===== src/rtl/speed_gate_ctrl.sv =====
// Control FSM for the speed-measuring entry gate: times beam A->B, reads back the divider and drives the barrier.
// Optional build macro OVERSPEED_REJECT_EN: refuse overspeeding vehicles instead of only flagging them.
module speed_gate_ctrl #(
    parameter int WIDTH_SPEED = 14,
    parameter int MIN_CYC     = 50_000,
    parameter int TIMEOUT_CYC = 100_000_000,
    parameter int HOLD_CYC    = 150_000_000,
    parameter int SPEED_LIMIT = 60,
    parameter int MAX_VEH     = 3
) (
    input  logic                   clk,
    input  logic                   reset_n,
    input  logic                   sensor_a,
    input  logic                   sensor_b,
    input  logic                   sensor_exit,
    input  logic                   man_open,
    input  logic                   done,
    input  logic [WIDTH_SPEED-1:0] speed,
    input  logic [1:0]             num_veh,
    output logic                   init,
    output logic                   count,
    output logic                   cal,
    output logic                   up,
    output logic                   down,
    output logic                   en,
    output logic                   dis,
    output logic                   overspeed,
    output logic                   reject,
    output logic                   err,
    output logic                   full,
    output logic                   busy,
    output logic [WIDTH_SPEED-1:0] speed_last
);

    localparam int TW = 28;
    localparam logic [TW-1:0]          MIN_T   = TW'(MIN_CYC);
    localparam logic [TW-1:0]          TOUT_T  = TW'(TIMEOUT_CYC - 1);
    localparam logic [TW-1:0]          HOLD_T  = TW'(HOLD_CYC - 1);
    localparam logic [WIDTH_SPEED-1:0] LIMIT_S = WIDTH_SPEED'(SPEED_LIMIT);
    localparam logic [1:0]             MAX_V   = 2'(MAX_VEH);

    typedef enum logic [2:0] {
        IDLE    = 3'd0,
        START   = 3'd1,
        MEASURE = 3'd2,
        CALC    = 3'd3,
        DECIDE  = 3'd4,
        OPEN    = 3'd5,
        ABORT   = 3'd6
    } state_t;

    state_t state, state_nxt;
    logic [TW-1:0] tmr;

    // Bit order: {man_open, sensor_exit, sensor_b, sensor_a}
    logic [3:0] pins;
    logic [3:0] sync_p0, sync_p1, sync_p2, edge_p3;
    logic       a_edge, b_edge, exit_edge, man_edge;

    logic init_nxt, count_nxt, cal_nxt, up_nxt, down_nxt, en_nxt, dis_nxt;
    logic ovs_nxt, err_nxt, full_nxt, latch_speed;
`ifdef OVERSPEED_REJECT_EN
    logic rej_nxt;
`endif

    assign pins      = {man_open, sensor_exit, sensor_b, sensor_a};
    assign a_edge    = edge_p3[0];
    assign b_edge    = edge_p3[1];
    assign exit_edge = edge_p3[2];
    assign man_edge  = edge_p3[3];
    assign full_nxt  = (num_veh == MAX_V);
    assign busy      = (state != IDLE);

    // Stage p0..p2: two-flop synchroniser plus history; p3: registered rising edge
    always_ff @(posedge clk or negedge reset_n) begin
        if (!reset_n) begin
            sync_p0 <= '0;
            sync_p1 <= '0;
            sync_p2 <= '0;
            edge_p3 <= '0;
        end else begin
            sync_p0 <= pins;
            sync_p1 <= sync_p0;
            sync_p2 <= sync_p1;
            edge_p3 <= sync_p1 & ~sync_p2;
        end
    end

    always_comb begin
        state_nxt   = state;
        init_nxt    = 1'b0;
        count_nxt   = 1'b0;
        cal_nxt     = 1'b0;
        up_nxt      = 1'b0;
        en_nxt      = 1'b0;
        dis_nxt     = 1'b0;
        ovs_nxt     = 1'b0;
        err_nxt     = 1'b0;
        latch_speed = 1'b0;
`ifdef OVERSPEED_REJECT_EN
        rej_nxt     = 1'b0;
`endif
        down_nxt    = exit_edge && (num_veh != 2'd0);

        case (state)
            IDLE: begin
                if (a_edge && !full_nxt) begin
                    state_nxt = START;
                end else if (man_edge && !a_edge) begin
                    en_nxt    = 1'b1;
                    state_nxt = OPEN;
                end
            end
            START: begin
                init_nxt  = 1'b1;
                state_nxt = MEASURE;
            end
            MEASURE: begin
                count_nxt = 1'b1;
                if (b_edge) begin
                    if (tmr < MIN_T) begin
                        err_nxt   = 1'b1;
                        state_nxt = ABORT;
                    end else begin
                        state_nxt = CALC;
                    end
                end else if (tmr == TOUT_T) begin
                    err_nxt   = 1'b1;
                    state_nxt = ABORT;
                end
            end
            CALC: begin
                // tmr is cleared on entry, so zero marks the first CALC cycle
                cal_nxt = (tmr == '0);
                if (done) begin
                    latch_speed = 1'b1;
                    state_nxt   = DECIDE;
                end
            end
            DECIDE: begin
                ovs_nxt = (speed_last > LIMIT_S);
`ifdef OVERSPEED_REJECT_EN
                if (speed_last > LIMIT_S) begin
                    rej_nxt   = 1'b1;
                    state_nxt = IDLE;
                end else begin
                    up_nxt    = 1'b1;
                    state_nxt = OPEN;
                end
`else
                up_nxt    = 1'b1;
                state_nxt = OPEN;
`endif
            end
            OPEN: begin
                if (tmr == HOLD_T) begin
                    dis_nxt   = 1'b1;
                    state_nxt = IDLE;
                end
            end
            ABORT: begin
                init_nxt  = 1'b1;
                state_nxt = IDLE;
            end
            default: state_nxt = IDLE;
        endcase
    end

    always_ff @(posedge clk or negedge reset_n) begin
        if (!reset_n) begin
            state      <= IDLE;
            tmr        <= '0;
            init       <= 1'b0;
            count      <= 1'b0;
            cal        <= 1'b0;
            up         <= 1'b0;
            down       <= 1'b0;
            en         <= 1'b0;
            dis        <= 1'b0;
            overspeed  <= 1'b0;
            err        <= 1'b0;
            full       <= 1'b0;
            speed_last <= '0;
        end else begin
            state      <= state_nxt;
            tmr        <= (state_nxt != state) ? '0 : tmr + 1'b1;
            init       <= init_nxt;
            count      <= count_nxt;
            cal        <= cal_nxt;
            up         <= up_nxt;
            down       <= down_nxt;
            en         <= en_nxt;
            dis        <= dis_nxt;
            overspeed  <= ovs_nxt;
            err        <= err_nxt;
            full       <= full_nxt;
            if (latch_speed) begin
                speed_last <= speed;
            end
        end
    end

`ifdef OVERSPEED_REJECT_EN
    always_ff @(posedge clk or negedge reset_n) begin
        if (!reset_n) begin
            reject <= 1'b0;
        end else begin
            reject <= rej_nxt;
        end
    end
`else
    assign reject = 1'b0;
`endif

endmodule


===== config.mk =====
export PLATFORM = ihp-sg13g2
export DESIGN_NAME = speed_gate_ctrl
export DESIGN_NICKNAME = d
export VERILOG_FILES = /design/src/rtl/speed_gate_ctrl.sv
export SDC_FILE = /design/constraint.sdc
export NUM_CORES = 1
export LEC_CHECK = 0
export ABC_CLOCK_PERIOD_IN_PS = 1400
export BUFFER_PORTS_ARGS = -buffer_cell sg13g2_buf_2
export CORE_ASPECT_RATIO = 1.2
export CORE_MARGIN = 24
export CORE_UTILIZATION = 40
export DETAILED_ROUTE_END_ITERATION = 8
export GPL_ROUTABILITY_DRIVEN = 0
export PLACE_DENSITY = 0.64
export RECOVER_POWER = 25
export REMOVE_ABC_BUFFERS = 1
export SETUP_SLACK_MARGIN = 0.3
export SLEW_MARGIN = 20
export SYNTH_ARGS = -nofsm -noshare
export SYNTH_HDL_FRONTEND = slang
export SYNTH_SLANG_ARGS = --single-unit

===== constraint.sdc =====
create_clock -name clk -period 1.4 [get_ports clk]
set_input_delay 0 -clock clk [delete_from_list [all_inputs] [get_ports clk]]
set_output_delay 0 -clock clk [all_outputs]
set_load 0.01 [all_outputs]

After elaboration in Yosys (flattened, before gate mapping)
Cells that the tools add are included.
{ "word_totals": {"input_bits": 23, "mem_count": 0, "ff_bits": 71, "romBits": 0, "ramBits": 0, "elab_cells": 67, "latch_bits": 0} }
{ "op_classes": {"n_reduce_logical": 10, "add_sub_neg": 1, "eq_ne": 10, "shifts": 0, "n_div": 0, "n_mux": 25, "mul": 0, "order_cmp": 2, "bitwise_logic": 2} }
{ "op_table": {"columns": ["cell", "n"], "rows": [
  ["28-bit by 1-bit adder with 28-bit output, second input constant", 1],
  ["28-bit by 27-bit == test with 1-bit output, second input constant", 1],
  ["28-bit == test, second input constant", 1],
  ["28-bit logical NOT", 1],
  ["28-bit by 16-bit < comparator with 1-bit output, second input constant", 1],
  ["28-bit two-way mux", 1],
  ["3-bit two-way mux", 7],
  ["3-bit case mux with 6 select lines", 1],
  ["1-bit two-way mux", 16],
  ["14-bit by 6-bit > comparator with 1-bit output, second input constant", 1],
  ["3-bit == test, second input constant", 3],
  ["3-bit by 2-bit == test with 1-bit output, second input constant", 2],
  ["4-bit AND", 1],
  ["4-bit inverter", 1],
  ["3-bit by 1-bit == test with 1-bit output, second input constant", 1],
  ["1-bit logical AND", 3],
  ["3-bit logical NOT", 1],
  ["3-bit inequality test", 1],
  ["3-bit nonzero test", 1],
  ["2-bit == test, second input constant", 1],
  ["1-bit logical NOT", 2],
  ["2-bit nonzero test", 1],
  ["2-bit OR reduction", 1]
]} }

Depth between registers and ports, before layout
Gate-level depths: netlist of the first run.
{ "logic_depth": {"depth_word": 7, "ltp_mapped": 9, "ltp_nobuf": 6} }

Worst setup path after synthesis of the first run
No wires, ideal clock.
{ "synth_timing": {"path_type": "flip-flop to flip-flop", "from": "register tmr[14]", "to": "register tmr[16]", "path_stages_with_launch": 9, "period_less_slack_ns": 1.350, "setup_slack_ns": 0.050, "arrival_time_ns": 1.230, "path_cell_list": "dfrbpq_1 > nand4_1 > nor4_2 > nand4_1 > a221oi_1 > o21ai_1 > buf_8 > buf_16 > nor2_2"} }
{ "synth_between": {"elab_chain_cells": 6, "word_cells_on_any_way": 11, "classes_between": "1 x add/sub; 1 x order compare; 3 x eq/ne; 6 x mux"} }
{ "synth_rtl": {"columns": ["item", "line_no", "text"], "rows": [
  ["start: declaration", "53", "logic [TW-1:0] tmr;"],
  ["start signal: assignment", "186", "tmr <= (state_nxt != state) ? '0 : tmr + 1'b1;"],
  ["28-bit by 16-bit < comparator with 1-bit output or 28-bit by 27-bit == test with 1-bit output (tied branches)", "121, 127", null],
  ["3-bit two-way mux, on equally long branches", "121, 127", null],
  ["3-bit two-way mux", "120", "if (b_edge) begin"],
  ["3-bit case mux with 6 select lines", "105", "case (state)"],
  ["3-bit inequality test", "186", null],
  ["28-bit two-way mux (*)", "186", null]
]} }
Every way passes the cells marked *; elsewhere a longest branch is shown, timed or not.
A chain may end at the register's enable or synchronous reset.

Worst setup path after layout of the first run
{ "layout_timing": {"from": "register tmr[3]", "to": "register tmr[27]"} }
The elaborated chain is that of the path after synthesis.

==> impl_results.md, run 1 <==
* Hold Crit Class: input port to flip-flop
* Hold_sp: sensor_exit
* # fillers at approximately 760
* Fin. Hold Viols at 0
* Avg Inst Size Synth at around 21 µm²
* Setup violations, final at 28
* Crit path from: tmr[3]
* Final layout net count at 485
* Status: finished with violations
* Crit. End Element: flip-flop
* Required time worst endpoint at 1610 ps
* Max VDD drop at 0.0109 V
* TritonCTS clock tree: built
* Chip Width at 158 µm
* Placed Area at slightly below 7000 µm²
* Max-slew headroom at 0.905
* Top cell type's share of synthesized area at 0.594
* First-pass GRT wire length at 17,500 µm
* Post-route ant nets at 0
* Layout Area Growth over Synthesis at 36.3%
* Die Y at roughly 180 µm
* Via count at 2,587
* Hold path cells at 2
* Boundary Pins at 49
* Tcrit/Tclk final at 1.03
* Crit path arrival time at approximately 1600 ps
* Floorplan core area at 14,200 µm²
* Sequential area share after synthesis at 0.594
* Top cells by area, synth: dfrbpq_1, mux2_1, xor2_1, nor2_2, xnor2_1
* Launch point of the worst reg-to-reg path: tmr[3]
* Drt via density at 5.52
* Vias in the first global route at 2,700
* Max-fanout violation count at 1
* Failing checks: max-fanout violations, negative setup slack
* HPWL after DPL at between 8000 and 9000 µm
* Placed Cells at 398
* Crit Path Class: flip-flop to flip-flop
* Pwr dens at 798 nW/µm²
* Flops & latches, synth at 71
* TritonCTS Buffers at 17
* Ant diodes at 0
* Buffers on Ports at 47
* Die ar. at 28,600 µm²
* First-pass DRT Iterations at 4
* Pre-CTS setup slack at -17.0 ps
* Slew @ Worst Pin at 239 ps
* Post-Syn Area at between 5000 and 6000 µm²
* Largest net degree at the start of global routing at 17
* Minimum clock period at about 1400 ps
* Clock net sink count at 71
* Final hold slack at between 100 and 150 ps
* Gr ovfl total at 0
* Warnings from Yosys at 1
* R2R cell count at 9
* RSZ-0062 raised after global routing: true
* Clock root cell: buf_4
* Fmax at 696 MHz
* Site Rows at 34
* Clk buf depth at 2
* Drt initial violations at 99
* Routed WL at ~11,000 µm
* Initial Util at 0.413
* DR WL/cell at roughly 24 µm
* Mapped Cells at between 200 and 300
* Antenna violations before repair at 0
* Final Cell Area at ~8000 µm²
* Max-cap viol count at 0
* Clock skew at 3.78 ps
* Worst Path Max Fanout at 7
* Tot GR Track Use at 0.0538
* Share of layout cells above drive strength 1 at 0.307
* Number of tapcells at 0
* Finished Layout Cells at 469
* Yosys cell types at 34
* Clk Latency, worst-skew pair at 330 ps
* Largest area contributor in the netlist: dfrbpq_1
* DRC viols at 0
* Startpoint type of the worst setup path: flip-flop
* Fin. max-slew vios at 0
* Htree depth at 4
* Total power at 0.00638 W
* Clock slew at reported path FFs at 30 ps
* Static leakage at ~440 nW
* Final WS setup at -36.0 ps
==> cells by family (layout without fill, tap and decap cells) <==
| family | after synthesis | after routing | share of synthesized area |
|---|---|---|---|
| AOI/OAI and AO/OA | 15 | 15 | 0.0269 |
| other | 1 | 1 | 0.00124 |
| xor gates and xnor gates | 27 | 27 | 0.0669 |
| buffers and inverters | 17 | 205 | 0.0368 |
| muxes | 14 | 14 | 0.0433 |
| and+or+nand+nor | 136 | 136 | 0.231 |
| DFF | 71 | 71 | 0.594 |
==> final timing paths <==
| path | slack [ps] | to |
|---|---|---|
| max | -40 | tmr[27] |
| min | 130 | sync_p0[2] |
| max reg2reg | -40 | tmr[27] |
| min reg2reg | 200 | sync_p1[3] |
| max in group asynchronous | 480 | speed_last[2] |
| min in group asynchronous | 350 | sync_p1[2] |
==> critical path, cell delays in order, from the launching register on <==
cell and delay [ps]:
dfrbpq_1 210, nand4_1 110, buf_2 100, nor4_2 110, nand4_1 170, a221oi_1 220, o21ai_1 130, buf_8 120
buf_2 80, nor2_1 60
==> power by group <==
group          switching [W]  internal, W  total [W]
sequential          0.000146      0.00320    0.00335
clock               0.000553     0.000879    0.00143
combinational       0.000724     0.000870    0.00159
==> metal layers <==
layer	global-route usage	wire, µm	vias to the layer above	part of all wire
Metal5	0	0	-	0
Metal4	0.00170	323	0	0.029
Metal3	0.0754	4140	38	0.37
Metal2	0.146	6840	1142	0.60
Metal1	-	-	1407	-
==> flip-flops by register name, summed over array words and instances (netlist names) <==
signal,count
cal,1
sync_p2,4
full,1
en,1
speed_last,14
dis,1
state,3
up,1
tmr,28
err,1
sync_p0,4
down,1
sync_p1,4
edge_p3,4
overspeed,1
init,1
count,1
==> cells in the mapped netlist <==
| cell | count |
|---|---|
| nor2_2 | 20 |
| tielo | 1 |
| buf_4 | 2 |
| nor3_1 | 5 |
| buf_2 | 1 |
| buf_8 | 1 |
| nor3_2 | 1 |
| nor4_2 | 3 |
| a21o_1 | 1 |
| buf_16 | 2 |
| xnor2_1 | 11 |
| and4_1 | 3 |
| nor4_1 | 8 |
| nand4_1 | 10 |
| a22oi_1 | 1 |
| or2_2 | 2 |
| inv_1 | 9 |
| a21oi_1 | 3 |
| nor2_1 | 17 |
| and2_1 | 10 |
| or4_1 | 4 |
| a221oi_1 | 3 |
| nand3_1 | 13 |
| buf_1 | 2 |
| mux2_1 | 14 |
| dfrbpq_1 | 71 |
| xor2_1 | 16 |
| nor2b_1 | 8 |
| or3_1 | 4 |
| o21ai_1 | 7 |
| and3_1 | 4 |
| nand2_1 | 18 |
| nand2b_1 | 2 |
| or2_1 | 4 |
==> what timing repair did <==
action | 4_1_cts | 5_1_grt
cloned | 0 | 0
pin swaps | 13 | 32
hold endpoints to repair | 26 | 0
endpoints found under the setup margin | 40 | 47
hold buffers | 23 | 0
gates resized for setup | 10 | 36
setup buffers | 5 | 17
==> cells in the final DEF (no fill, tap or decap) <==
| cell type | netlist | final |
|---|---|---|
| nor4_1 | 8 | 3 |
| nor2_1 | 17 | 12 |
| nor2b_1 | 8 | 8 |
| nor3_1 | 5 | 2 |
| buf_2 | 1 | 61 |
| nand2b_1 | 2 | 2 |
| nor2_2 | 20 | 25 |
| or3_1 | 4 | 4 |
| buf_16 | 2 | 2 |
| xnor2_1 | 11 | 11 |
| nand3_1 | 13 | 13 |
| a21o_1 | 1 | 1 |
| nor4_2 | 3 | 8 |
| dfrbpq_2 | 0 | 13 |
| or2_2 | 2 | 2 |
| o21ai_1 | 7 | 7 |
| inv_1 | 9 | 18 |
| nand2_1 | 18 | 16 |
| xor2_1 | 16 | 16 |
| and2_2 | 0 | 2 |
| a22oi_1 | 1 | 1 |
| buf_8 | 1 | 20 |
| or2_1 | 4 | 4 |
| and2_1 | 10 | 8 |
| and3_1 | 4 | 4 |
| nor3_2 | 1 | 4 |
| and4_1 | 3 | 3 |
| mux2_1 | 14 | 14 |
| tielo | 1 | 1 |
| nand4_1 | 10 | 10 |
| a221oi_1 | 3 | 3 |
| buf_4 | 2 | 5 |
| dfrbpq_1 | 71 | 58 |
| dlygate4sd3_1 | 0 | 23 |
| nand2_2 | 0 | 2 |
| a21oi_1 | 3 | 3 |
| or4_1 | 4 | 4 |
| buf_1 | 2 | 76 |
==> stage by stage <==
stage | util | TNS (ps)
floorplan | - | -21020
global placement | 0.478 | -71.0
detailed placement | 0.478 | -92.8
CTS | 0.542 | 0
global route | 0.563 | -2590
finish | 0.563 | -506
==> layout make-up <==
type                    instances  area [µm²]  share of cell area
clock buffers                  17         392              0.0491
multi-input cells             192        2260               0.284
tie cells                       1        7.26            0.000909
flip-flops and latches         71        3500               0.438
inverters                       9        49.0             0.00613
clock inverters                 9        49.0             0.00613
repair buffers                170        1720               0.216
No activity file was read; power rests on OpenSTA's default activity.
==> run 2, diff against run 1 <==
Settings changed: CORE_ASPECT_RATIO 1.2 to 0.7.
==> impl_results.md, run 2 (synthesized netlist as in run 1, its figures left out) <==
* Status: finished with violations
* Failing checks: max-fanout violations, negative setup slack
* Multi-input gate area at 2220 µm² (-1.9%)
* Internal power at 0.00571 W (+15%)
* Final hold slack at 15.1 ps (-116 ps)
* Die ar. at 28,800 µm² (+0.48%)
* Setup TNS at -4250 ps (-3750 ps)
* Initial Util at 0.413 (about the same)
* Placed Area at 6800 µm² (+0.13%)
* Slew @ Worst Pin at 250 ps (+11.8 ps)
* Startpoint type of the worst setup path: flip-flop
* Max VDD drop at 0.00884 V (-19%)
* Floorplan core area at 14,200 µm² (about the same)
* Clock net sink count at 71 (unchanged)
* TritonCTS clock tree: built
* Setup violations, final at 30 (+7.1%)
* Psw at 0.00154 W (+8.4%)
* Ant diodes at 0 (unchanged)
* Clock share of power at 0.334 (+0.109)
* TritonCTS Buffers at 17 (unchanged)
* Gr ovfl total at 0 (unchanged)
* First-pass GRT wire length at 17,500 µm (+0.13%)
* Drt via density at 5.57 (+1.0%)
* Buffers on Ports at 47 (unchanged)
* Share of layout cells above drive strength 1 at 0.297 (-0.0103)
* Crit. End Element: flip-flop
* Clock slew at reported path FFs at 30 ps (about the same)
* Max reg flops at 28 (unchanged)
* Crit Path Class: flip-flop to flip-flop
* Fin. Hold Viols at 0 (unchanged)
* Setup crit end: state[0]
* Minimum clock period at 1590 ps (+153 ps)
* Largest net degree at the start of global routing at 17 (unchanged)
* Routed WL at 11,200 µm (-1.1%)
* DR WL/cell at 24.1 µm (-0.21%)
* Tot GR Track Use at 0.0534 (-0.000339)
* Launch point of the worst reg-to-reg path: tmr[4]
* Vias in the first global route at 2,839 (+5.1%)
* Final WS setup at -189 ps (-153 ps)
* Static leakage at 445 nW (+0.29%)
* Flop pwr share at 0.463 (-0.062)
* Sequential Area at 3490 µm² (-0.31%)
* Post-route ant nets at 0 (unchanged)
* Fmax at 629 MHz (-9.6%)
* Clk Latency, worst-skew pair at 290 ps (-40 ps)
* RSZ-0062 raised after global routing: true
* Most frequent cells in the layout: buf_1, buf_2, dfrbpq_1, nor2_2, dlygate4sd3_1
* Reg with most FFs: tmr
* Final Cell Area at 8220 µm² (+3.0%)
* Crit path arrival time at 1760 ps (+120 ps)
* Antenna violations before repair at 0 (unchanged)
* Fin. max-slew vios at 0 (unchanged)
* DRC viols at 0 (unchanged)
* Tcrit/Tclk final at 1.13 (+0.109)
* First-pass DRT Iterations at 4 (unchanged)
* Number of tapcells at 0 (unchanged)
* Max-slew headroom at 0.900 (-0.00469)
* R2R Setup Slk at -190 ps (-150 ps)
* Chip Width at 193 µm (+22%)
* Max-cap viol count at 0 (unchanged)
* Clock root cell: buf_8
* Clock skew at 2.66 ps (-1.12 ps)
* HPWL after DPL at 8130 µm (-0.45%)
* R2R cell count at 13 (+4)
* Htree depth at 4 (unchanged)
* Max-fanout violation count at 1 (unchanged)
* Crit path from: tmr[4]
* R2r endpoint: state[0]
* Drt initial violations at 133 (+34%)
* Fraction of power spent switching nets at 0.213 (-0.0105)
* Worst Path Max Fanout at 3 (-4)
* Required time worst endpoint at 1570 ps (-40 ps)
* Site Rows at 26 (-24%)
* Most common cell after layout, fill and taps aside: buf_1
* Final layout net count at 481 (-0.82%)
* # fillers at 718 (-4.9%)
* Clk buf depth at 2 (unchanged)
* Via count at 2,591 (+0.15%)
* Hold Crit Class: input port to flip-flop
* Comb power frac at 0.203 (-0.047)
* Die Y at 149 µm (-17%)
* Top Registers: tmr: 28 flops, speed_last: 14 flops
* Boundary Pins at 49 (unchanged)
* Pwr dens at 882 nW/µm² (+10%)
* Layout Area Growth over Synthesis at 40.3%
-- run 2: worst max-delay path, stage by stage, from the launching register on --
cell and delay (ps):
dfrbpq_1 190, nand4_1 140, buf_4 120, nor4_2 130
nand4_1 180, buf_1 110, buf_1 70, buf_1 70
buf_1 60, buf_1 80, buf_1 70, buf_2 70
buf_1 60, a21o_1 110
-- run 2: how the worst min path moves through the flow --
stage | start | to | slack [ps] | depth (start not counted)
after floorplan | sensor_a | sync_p0[0] | 30 | 0
after global placement | sensor_exit | sync_p0[2] | 90 | 1
after detailed placement | sensor_a | sync_p0[0] | 90 | 1
after CTS | done | state[1] | 30 | 4
after global routing | done | state[1] | 30 | 4
final | done | state[1] | 20 | 4
-- run 2: layer usage --
layer,vias up,wire (µm),track usage
Metal1,1386,-,-
Metal2,1174,5960,0.124
Metal3,31,5080,0.0929
Metal4,0,145,0
Metal5,-,0,0
-- run 2: final cells by class --
cell class                      instances  area share
Clock buffer                           17      0.0911
Clock inverter                          9     0.00596
Inverter                                9     0.00596
Multi-Input combinational cell        192       0.270
Sequential cell                        71       0.425
Tie cell                                1    0.000883
Timing Repair Buffer                  166       0.201
-- run 2: per-stage QoR --
| step | utilization | power (W) | setup slack (ps) | instances |
|---|---|---|---|---|
| detailed placement | 0.479 | 0.00471 | -114 | 399 |
| global route | 0.579 | 0.00753 | -285 | 465 |
| finish | 0.579 | 0.00725 | -189 | 465 |
| floorplan | - | 0.00393 | -764 | 273 |
| CTS | 0.572 | 0.00728 | -56.5 | 460 |
| global placement | 0.479 | 0.00469 | -55.0 | 399 |
-- run 2: power by group through the flow --
stage          registers [W]  clock network, W  logic [W]
2_1_floorplan        0.00341                 0   0.000520
3_3_place_gp         0.00336                 0    0.00133
3_5_place_dp         0.00337                 0    0.00134
4_1_cts              0.00335           0.00245    0.00147
5_1_grt              0.00339           0.00254    0.00160
6_report             0.00336           0.00242    0.00147
-- run 2: timing repair --
| action | CTS | global route |
|---|---|---|
| setup endpoints to repair | 40 | 41 |
| gates cloned | 0 | 0 |
| setup buffers | 14 | 5 |
| gates resized for setup | 21 | 16 |
| endpoints found under the hold margin | 20 | 0 |
| hold buffers | 21 | 0 |
| pin swaps | 32 | 11 |
==> run 3, diff against run 2 <==
Settings changed: ABC_CLOCK_PERIOD_IN_PS 1400 to 1900, PLACE_DENSITY 0.64 to 0.72, SKIP_LAST_GASP from default to 1.
Clock period 1.4 ns to 1.9 ns, I/O delays scaled along.
==> impl_results.md, run 3 (synthesized netlist as in run 1, its figures left out) <==
* Status: finished with violations
* Failing checks: max-fanout violations
* Reg with most FFs: tmr
* Slowest-stage cell, CP: nand3_1
* Ant diodes at 0 (unchanged)
* R2r endpoint: tmr[26]
* Fin. Hold Viols at 0 (unchanged)
* Most frequent cells in the layout: buf_1, dfrbpq_1, buf_2, dlygate4sd3_1, nor2_2
* Hold path cells at 4 (unchanged)
* Largest net degree at the start of global routing at 17 (unchanged)
* Clock slew at reported path FFs at 30 ps (about the same)
* Max-fanout violation count at 1 (unchanged)
* Setup violations, final at 0 (-100%)
* Max reg flops at 28 (unchanged)
* Drt initial violations at 123 (-7.5%)
* Initial Util at 0.413 (unchanged)
* Chip Width at 193 µm (unchanged)
* TritonCTS Buffers at 17 (unchanged)
* Pwr dens at 665 nW/µm² (-25%)
* Post-route ant nets at 0 (unchanged)
* DR WL/cell at 26.1 µm (+8.5%)
* Crit. End Element: flip-flop
* Number of tapcells at 0 (unchanged)
* Max-cap viol count at 0 (unchanged)
* DRC viols at 0 (unchanged)
* Multi-input gate area at 2190 µm² (-1.3%)
* Worst path max stage delay at 360 ps (+170 ps)
* Minimum clock period at 1610 ps (+19.5 ps)
* Clk Latency, worst-skew pair at 290 ps (about the same)
* Tot GR Track Use at 0.0509 (-0.00251)
* Final layout net count at 439 (-8.7%)
* Layout Area Growth over Synthesis at 32.5%
* Sequential Area at 3510 µm² (+0.42%)
* Vias in the first global route at 2,579 (-9.2%)
* Routed WL at 11,000 µm (-1.3%)
* TritonCTS clock tree: built
* Static leakage at 467 nW (+4.8%)
* Site Rows at 26 (unchanged)
* Clk buf depth at 2 (unchanged)
* # fillers at 733 (+2.1%)
* R2R cell count at 8 (-5)
* CP cell instances: buf_1 -> and3_1 -> nand3_1 -> nor4_2 -> buf_2 -> nand3_1 -> xor2_1 -> nor2_2
* Most common cell after layout, fill and taps aside: buf_1
* Launch point of the worst reg-to-reg path: tmr[8]
* Gr ovfl total at 0 (unchanged)
* Routed wl Metal4 at 296 µm (+100%)
* Total power at 0.00517 W (-29%)
* Share of layout cells above drive strength 1 at 0.246 (-0.0509)
* Pre-CTS setup slack at 289 ps (+404 ps)
* Final WS setup at 292 ps (+481 ps)
* Top Registers: tmr: 28 flops, speed_last: 14 flops
* Most common cell type on the critical path: nand3_1
* Fmax at 622 MHz (-1.2%)
* First-pass DRT Iterations at 4 (unchanged)
* Htree depth at 4 (unchanged)
* Die ar. at 28,800 µm² (unchanged)
* Clock root cell: buf_8
* First-pass GRT wire length at 16,500 µm (-5.9%)
* Slew @ Worst Pin at 403 ps (+152 ps)
* RSZ-0062 raised after global routing: true
* Clock net sink count at 71 (unchanged)
* Tcrit/Tclk final at 0.846 (-0.288)
* Drt via density at 5.90 (+5.9%)
* Startpoint type of the worst setup path: flip-flop
* Via count at 2,495 (-3.7%)
* Die Y at 149 µm (unchanged)
* Boundary Pins at 49 (unchanged)
* WL Metal2 at 5690 µm (-4.5%)
* Hold Path Sink: state[1]
* CP top delay family: simple AND/OR/NAND/NOR gates
* Worst Path Max Fanout at 6 (+3)
* Fin. max-slew vios at 0 (unchanged)
* Hold Crit Class: input port to flip-flop
* Crit Path Class: flip-flop to flip-flop
* Clock skew at 8.55 ps (+5.90 ps)
* Required time worst endpoint at 2070 ps (+500 ps)
* CP bufs+invs at 2 (-7)
* Max VDD drop at 0.0137 V (+55%)
* R2R Setup Slk at 290 ps (+480 ps)
* Antenna violations before repair at 0 (unchanged)
* Metal3 wire length at 5050 µm (-0.57%)
* Buffers on Ports at 47 (unchanged)
* Crit path arrival time at 1770 ps (about the same)
* Max-slew headroom at 0.839 (-0.0608)
* Floorplan core area at 14,200 µm² (unchanged)
* HPWL after DPL at 7420 µm (-8.7%)
* Hold_sp: done
==> run 3: changes by cell type in the layout (fill, tap and decap cells not counted), sizes merged <==
cell         delta
buf            -43
dlygate4sd3     +1
==> run 3: worst max path at each step <==
stage | start | cells after the start | to
floorplan | tmr[14] | 6 | tmr[1]
finish | tmr[8] | 8 | tmr[26]
CTS | tmr[15] | 8 | tmr[6]
global placement | tmr[14] | 8 | tmr[21]
detailed placement | tmr[8] | 8 | tmr[18]
global route | tmr[8] | 8 | tmr[27]
==> run 3: report_power, final <==
group,internal (W),switching [W]
clock,0.00127,0.000512
combinational,0.000444,0.000454
sequential,0.00236,0.000120
==> run 3: through the flow <==
| stage | setup TNS, ps | hold slack [ps] | instance area (µm²) | utilization | std cells |
|---|---|---|---|---|---|
| 2_1_floorplan | -7020 | 32.2 | 5690 | - | 273 |
| 6_report | 0 | 29.6 | 7770 | 0.547 | 423 |
| 4_1_cts | 0 | 13.6 | 7510 | 0.529 | 399 |
| 3_5_place_dp | 0 | 92.6 | 6280 | 0.442 | 341 |
| 5_1_grt | 0 | 32.3 | 7770 | 0.547 | 423 |
| 3_3_place_gp | 0 | 92.8 | 6280 | 0.442 | 341 |
==> run 3: worst reg2reg max path, stage by stage (launching register included) <==
cell,delay (ps)
dfrbpq_2,220
buf_1,100
and3_1,160
nand3_1,360
nor4_2,190
buf_2,140
nand3_1,110
xor2_1,130
nor2_2,70
==> run 3: routing by layer <==
layer	vias up	global-route usage	part of all wire
Metal1	1303	-	-
Metal2	1147	0.118	0.52
Metal3	45	0.0887	0.46
Metal4	0	0	0.027
Metal5	-	0	0
==> run 3: layout make-up <==
cell class | instances | share of cell area
Clock buffer | 17 | 0.0965
Clock inverter | 9 | 0.00631
Inverter | 9 | 0.00631
Multi-Input combinational cell | 192 | 0.282
Sequential cell | 71 | 0.451
Tie cell | 1 | 0.000934
Timing Repair Buffer | 124 | 0.157
==> run 3: repair_timing <==
action | in CTS | in global routing
setup endpoints to repair | 12 | 26
hold buffers | 22 | 0
pin swaps | 2 | 11
gates resized for setup | 2 | 23
hold endpoints to repair | 23 | 0
setup buffers | 10 | 24
